### src/rtl/data_mem_responder.sv
// Purpose : single-outstanding data-memory responder for a pipeline MEM stage (word array, read/write, tag echo).
// Latency : response strobe WAIT_CYCLES+1 rising edges after the accept edge (accept edge counted); accepts spaced WAIT_CYCLES+2.
// Backpr. : Out_Ready high only in IDLE; In_Valid while busy is ignored, never queued.
//
// Ports: Clk/Rst_n (async active-low); In_Valid, In_MEMControl {MemRead,MemWrite}, In_Address (byte),
//        In_Data, In_WBControl (tag) -> Out_Ready, Out_RespValid, Out_ReadData, Out_WBControl, Out_Error, Out_Busy.
// Build option: define DMEM_ERR_CHECK_EN to flag misaligned / out-of-range / 00-11 control requests via Out_Error.
//               Without it Out_Error is constant 0, low address bits are ignored and the index wraps.
module data_mem_responder #(
    parameter int DEPTH_WORDS = 64,
    parameter int WAIT_CYCLES = 2
) (
    input  logic        Clk,
    input  logic        Rst_n,
    input  logic        In_Valid,
    input  logic [1:0]  In_MEMControl,
    input  logic [31:0] In_Address,
    input  logic [31:0] In_Data,
    input  logic [1:0]  In_WBControl,
    output logic        Out_Ready,
    output logic        Out_RespValid,
    output logic [31:0] Out_ReadData,
    output logic [1:0]  Out_WBControl,
    output logic        Out_Error,
    output logic        Out_Busy
);

    localparam int         AW        = $clog2(DEPTH_WORDS);
    localparam logic [3:0] WAIT_INIT = 4'(WAIT_CYCLES);

    typedef enum logic [1:0] {
        IDLE = 2'd0,
        WAIT = 2'd1,
        RESP = 2'd2
    } state_t;

    state_t      state;
    logic [3:0]  cnt;

    // Request captured at accept
    logic [31:0] addr_q;
    logic [31:0] data_q;
    logic [1:0]  ctrl_q;
    logic [1:0]  tag_q;

    logic [31:0] mem [DEPTH_WORDS];

    logic        accept;
    logic        enter_resp;
    logic [31:0] eff_addr;
    logic [31:0] eff_data;
    logic [1:0]  eff_ctrl;
    logic [1:0]  eff_tag;
    logic [AW-1:0] idx;
    logic        is_write;
    logic        is_read;
    logic        req_err;
    logic        do_write;
    logic [31:0] resp_data;

    assign accept = In_Valid && Out_Ready;

    // With WAIT_CYCLES=0 the response is formed on the accept edge itself, so
    // the request fields come straight from the inputs while still in IDLE.
    always_comb begin
        eff_addr = addr_q;
        eff_data = data_q;
        eff_ctrl = ctrl_q;
        eff_tag  = tag_q;
        if (state == IDLE) begin
            eff_addr = In_Address;
            eff_data = In_Data;
            eff_ctrl = In_MEMControl;
            eff_tag  = In_WBControl;
        end
    end

    always_comb begin
        enter_resp = 1'b0;
        if (state == IDLE && accept && WAIT_CYCLES == 0)
            enter_resp = 1'b1;
        else if (state == WAIT && cnt == 4'd1)
            enter_resp = 1'b1;
    end

    assign idx      = eff_addr[AW+1:2];
    assign is_write = (eff_ctrl == 2'b01);
    assign is_read  = (eff_ctrl == 2'b10);

`ifdef DMEM_ERR_CHECK_EN
    // Misaligned, beyond the array, or not exactly one of read/write.
    assign req_err = (eff_addr[1:0] != 2'b00)
                  || (eff_addr[31:AW+2] != '0)
                  || !(is_write || is_read);
`else
    assign req_err = 1'b0;
`endif

    assign do_write  = enter_resp && is_write && !req_err;
    assign resp_data = (is_read && !req_err) ? mem[idx] : 32'd0;

    // Control FSM with registered outputs
    always_ff @(posedge Clk or negedge Rst_n) begin
        if (!Rst_n) begin
            state         <= IDLE;
            cnt           <= 4'd0;
            addr_q        <= 32'd0;
            data_q        <= 32'd0;
            ctrl_q        <= 2'd0;
            tag_q         <= 2'd0;
            Out_Ready     <= 1'b0;
            Out_RespValid <= 1'b0;
            Out_ReadData  <= 32'd0;
            Out_WBControl <= 2'd0;
            Out_Error     <= 1'b0;
            Out_Busy      <= 1'b0;
        end else begin
            // Response fields are non-zero only during the single RESP cycle.
            Out_RespValid <= 1'b0;
            Out_ReadData  <= 32'd0;
            Out_WBControl <= 2'd0;
            Out_Error     <= 1'b0;

            case (state)
                IDLE: begin
                    if (accept) begin
                        addr_q    <= In_Address;
                        data_q    <= In_Data;
                        ctrl_q    <= In_MEMControl;
                        tag_q     <= In_WBControl;
                        Out_Ready <= 1'b0;
                        Out_Busy  <= 1'b1;
                        if (WAIT_CYCLES == 0) begin
                            state <= RESP;
                        end else begin
                            state <= WAIT;
                            cnt   <= WAIT_INIT;
                        end
                    end else begin
                        // Also raises Ready on the first edge after reset release.
                        Out_Ready <= 1'b1;
                        Out_Busy  <= 1'b0;
                    end
                end
                WAIT: begin
                    Out_Ready <= 1'b0;
                    Out_Busy  <= 1'b1;
                    if (cnt == 4'd1) begin
                        state <= RESP;
                        cnt   <= 4'd0;
                    end else begin
                        cnt <= cnt - 4'd1;
                    end
                end
                RESP: begin
                    state     <= IDLE;
                    Out_Ready <= 1'b1;
                    Out_Busy  <= 1'b0;
                end
                default: begin
                    state     <= IDLE;
                    cnt       <= 4'd0;
                    Out_Ready <= 1'b0;
                    Out_Busy  <= 1'b0;
                end
            endcase

            if (enter_resp) begin
                Out_RespValid <= 1'b1;
                Out_ReadData  <= resp_data;
                Out_WBControl <= eff_tag;
                Out_Error     <= req_err;
            end
        end
    end

    // Data array: cleared by reset; written only on the edge entering RESP, so a
    // reset during WAIT drops the pending write.
    always_ff @(posedge Clk or negedge Rst_n) begin
        if (!Rst_n) begin
            for (int i = 0; i < DEPTH_WORDS; i++)
                mem[i] <= 32'd0;
        end else if (do_write) begin
            mem[idx] <= eff_data;
        end
    end

endmodule

### config.mk
export PLATFORM = asap7
export DESIGN_NAME = data_mem_responder
export DESIGN_NICKNAME = d
export VERILOG_FILES = /design/src/rtl/data_mem_responder.sv
export SDC_FILE = /design/constraint.sdc
export NUM_CORES = 2
export LEC_CHECK = 0
export BUFFER_PORTS_ARGS = -buffer_cell BUFx4_ASAP7_75t_R
export CELL_PAD_IN_SITES_DETAIL_PLACEMENT = 2
export CELL_PAD_IN_SITES_GLOBAL_PLACEMENT = 2
export CORE_UTILIZATION = 38
export CORNER = WC
export DETAILED_ROUTE_END_ITERATION = 10
export PLACE_DENSITY_LB_ADDON = 0.1
export SKIP_CTS_REPAIR_TIMING = 1
export SYNTH_ARGS = -nofsm -noshare
export SYNTH_HDL_FRONTEND = slang
export SYNTH_SLANG_ARGS = --single-unit
### constraint.sdc
# times in ps, capacitances in fF
create_clock -name Clk -period 1510 [get_ports Clk]
set_clock_uncertainty 10 [all_clocks]
set_input_delay 0 -clock Clk [delete_from_list [all_inputs] [get_ports Clk]]
set_output_delay 0 -clock Clk [all_outputs]
set_load 0.5 [all_outputs]
==> results.toml <==
[outcome]
status = "finished clean"

[power_and_ir_drop]
netSwitchingFraction = 0.3879
power_frac_seq = 0.287
comb_power_share = 0.412
pwr-share-clk = 0.301
power_leakage_nw = 21480
switching_power_mw = 1.728
powerDensity_nw_per_um2 = 2530
power.total_mw = 4.454
intPower_mw = 2.705
ir_drop_uv = 1264

[synth]
async_flop_share = 1.000
synth_top_area_cell = "DFFASRHQNx1"
netlist_instances = 10501
synthTopCellsByArea = "DFFASRHQNx1 (51%), OA21x2 (15%), NAND2x1 (11%), AO21x1 (7.4%), BUFx2 (3.9%)"
syn_area_per_cell_um2 = 0.1523
seq_area_frac_synth = 0.5056
ys_types = 39
yosysTopAreaCellShare = 0.5056
syn-cell-area_um2 = 1599
synth_ff_type = "DFFASRHQNx1"
ys_seq_elements = 2133
yosysWarnings = 1

[critical_path]
crit_start = "state[0]$_DFFE_PN0P_"
arrival_ps = 1253
critical_path.top_delay_family = "buffers and inverters"
cpPeakStageDelay_ps = 143
cp_cell_sequence = "BUFx2, INVx2, OR5x1, BUFx5, AND2x2, BUFx6f, OR3x1, BUFx6f, NAND2x1, OA21x2"
critPathRequiredTime_ps = 1632
start_kind = "register"
worst_r2r_endpoint = "mem[757]$_DFFE_PN0P_"
cp_num_buf_inv = 5
rr_worst_depth = 10
cpMostUsedCell = "BUFx6f"
cp_slowest_cell = "OR3x1"
r2r-start = "state[0]$_DFFE_PN0P_"
path_class = "register to register"
rrSetupSlack_ps = 379
critPathMaxFanout = 50
crit_path_end_kind = "register"

[sta]
finalSetupViolations = 0
fmax_mhz = 884.4
finalHoldViolations = 0
grt_setup_unrepaired = "false"
setup_tns_ps = 0
fin_crit_ps = 1131
timing.final.crit_share = 0.7488
maxSlewHeadroom = 0.007288
worst_slew_pin_slew_ps = 317.7
slew_violations = 0

[route]
wirelength_um = 58050
post_drt_wl_per_cell_um = 4.424
dr.first_iter.drc_count = 2541
vias_per_cell = 9.294
antenna_left = 0
dr.pass1.iters = 5
drc = 0
vias = 121940

[place]
dp_hpwl_um = 32790
placedCellCount = 12622
portBuffers = 81
placed_area_um2 = 1667
gp_routability_congestion = 0.5715

[global_routing]
grt_pass1_vias = 106626
grt.total_usage = 0.1480
grt_max_degree = 79
grt-ovfl-total = 0
grt_pass1_wl_um = 78460

[cts]
numCtsBuffers = 141
clkTransAtPathRegs_ps = 22
cts-root-buf = "BUFx16f"
cts_htree_levels = 4
cts_sinks = 2133
clockBufferDepth = 4
cts_tree = "built"
clk_latency_ps = 169

[die]
coreArea_um2 = 4182
die_y_um = 66.87
num_rows = 239
num_io_pins = 109
die-area_um2 = 4472
dieWidth_um = 66.87
initial_core_util = 0.3825

[min_path]
hold_path.class = "input port to async pin"

[flow_run]
cap_violations = 0

[cells_and_area]
fillers = 23864
multi_input_area_um2 = 699.3
antennaDiodeCount = 0
final_cell_area_um2 = 1760
syn2layout_area_growth_pct = 10.07
nets = 12376
fin_cells = 13120
ff_latch_area_um2 = 808.6
drive_gt1_frac = 0.3069
[power groups by stage]
stage	Combinational (mW)	Clock, mW	Sequential (mW)
2_1_floorplan	1.35	0	1.29
6_report	1.84	1.34	1.28
3_3_place_gp	1.79	0	1.30
3_5_place_dp	1.80	0	1.30
4_1_cts	1.80	1.35	1.28
5_1_grt	1.90	1.39	1.28
[cell usage in the layout (no fill, tap or decap), types with 29 or more instances in the layout]
cell type / instances
OA21x2: 2275
DFFASRHQNx1: 2133
TIEHIx1: 2133
NAND2x1: 2067
AO21x1: 1309
BUFx2: 360
AND2x2: 241
AND4x1: 230
OR3x1: 165
AOI21x1: 149
BUFx5: 138
BUFx24: 128
OA211x2: 117
BUFx3: 81
BUFx4: 80
NOR2x1: 78
OA22x2: 75
OAI22x1: 73
INVx1: 65
AND3x1: 56
OA31x2: 56
OR4x1: 44
OAI21x1: 39
AO21x2: 36
BUFx6f: 34
AOI211x1: 29
[routing by layer]
layer / routed length (um) / GRT usage / vias up
M7: 0 / 0 / -
M6: 5 / 0 / 0
M5: 999 / 0.01697 / 4
M4: 5370 / 0.02663 / 548
M3: 30100 / 0.3235 / 7894
M2: 21570 / 0.3522 / 76070
M1: - / - / 37424
[cell usage after synthesis (2+ instances only)]
library cell / number
AO31x2: 18
AOI211x1: 29
AOI21x1: 149
AND5x1: 2
BUFx3: 244
AND3x1: 56
AND2x4: 3
OR5x1: 5
BUFx2: 852
BUFx4: 2
OAI22x1: 73
BUFx4f: 41
NAND3x1: 9
NOR2x1: 78
DFFASRHQNx1: 2133
AND4x1: 230
OA21x2: 2275
OA222x2: 28
AND2x2: 241
OR4x1: 44
BUFx6f: 3
OA211x2: 117
OA31x2: 56
OR2x2: 22
OA22x2: 75
AO221x1: 6
OR3x1: 165
INVx1: 65
AO21x1: 1345
OAI21x1: 39
OA33x2: 21
NOR3x1: 2
NAND2x1: 2067
[registers in the layout, summed over array words and instances, names as in the netlist, 4 cells and up]
signal	cells
Out_ReadData	32
addr_q	6
data_q	32
cnt	4
mem	2048
[worst register-to-register path: cells and delay by family, from the launching register on]
kind,cells,stage delay (ps)
AO/OA/AOI/OAI,1,41
buffers and inverters,5,417
flip-flops,1,131
AND/OR/NAND/NOR,4,497
[per-stage QoR]
stage	setup WS (ps)	util	hold slack [ps]
floorplan	932.7	-	-38.25
global placement	449.3	0.3987	11.09
detailed placement	436.4	0.3987	10.74
CTS	425.7	0.4164	-194.8
global route	365.3	0.4209	6.024
finish	379.3	0.4209	7.368
[layout make-up]
type                            count  share of cell area
Clock buffer                      216             0.04090
Inverter                           66            0.001648
Multi-Input combinational cell   7158              0.3973
Tap cell                          719             0.01191
Timing Repair Buffer              671             0.03477
Clock inverter                     23            0.001085
Tie cell                         2134             0.05303
Sequential cell                  2133              0.4594
[how the worst max path moves through the flow]
stage / end / slack, ps / cells after the start
2_1_floorplan: mem[1709]$_DFFE_PN0P_ / 933 / 10
3_3_place_gp: mem[760]$_DFFE_PN0P_ / 449 / 9
3_5_place_dp: mem[757]$_DFFE_PN0P_ / 436 / 10
4_1_cts: mem[757]$_DFFE_PN0P_ / 426 / 10
5_1_grt: mem[757]$_DFFE_PN0P_ / 365 / 10
6_report: mem[757]$_DFFE_PN0P_ / 379 / 10
[cells by family after synthesis]
group | synth area share
compound gates | 0.2736
simple gates | 0.1634
flops | 0.5056
buf+inv | 0.05739
other cells | 0.00005470
(Power assumes the default switching activity.)
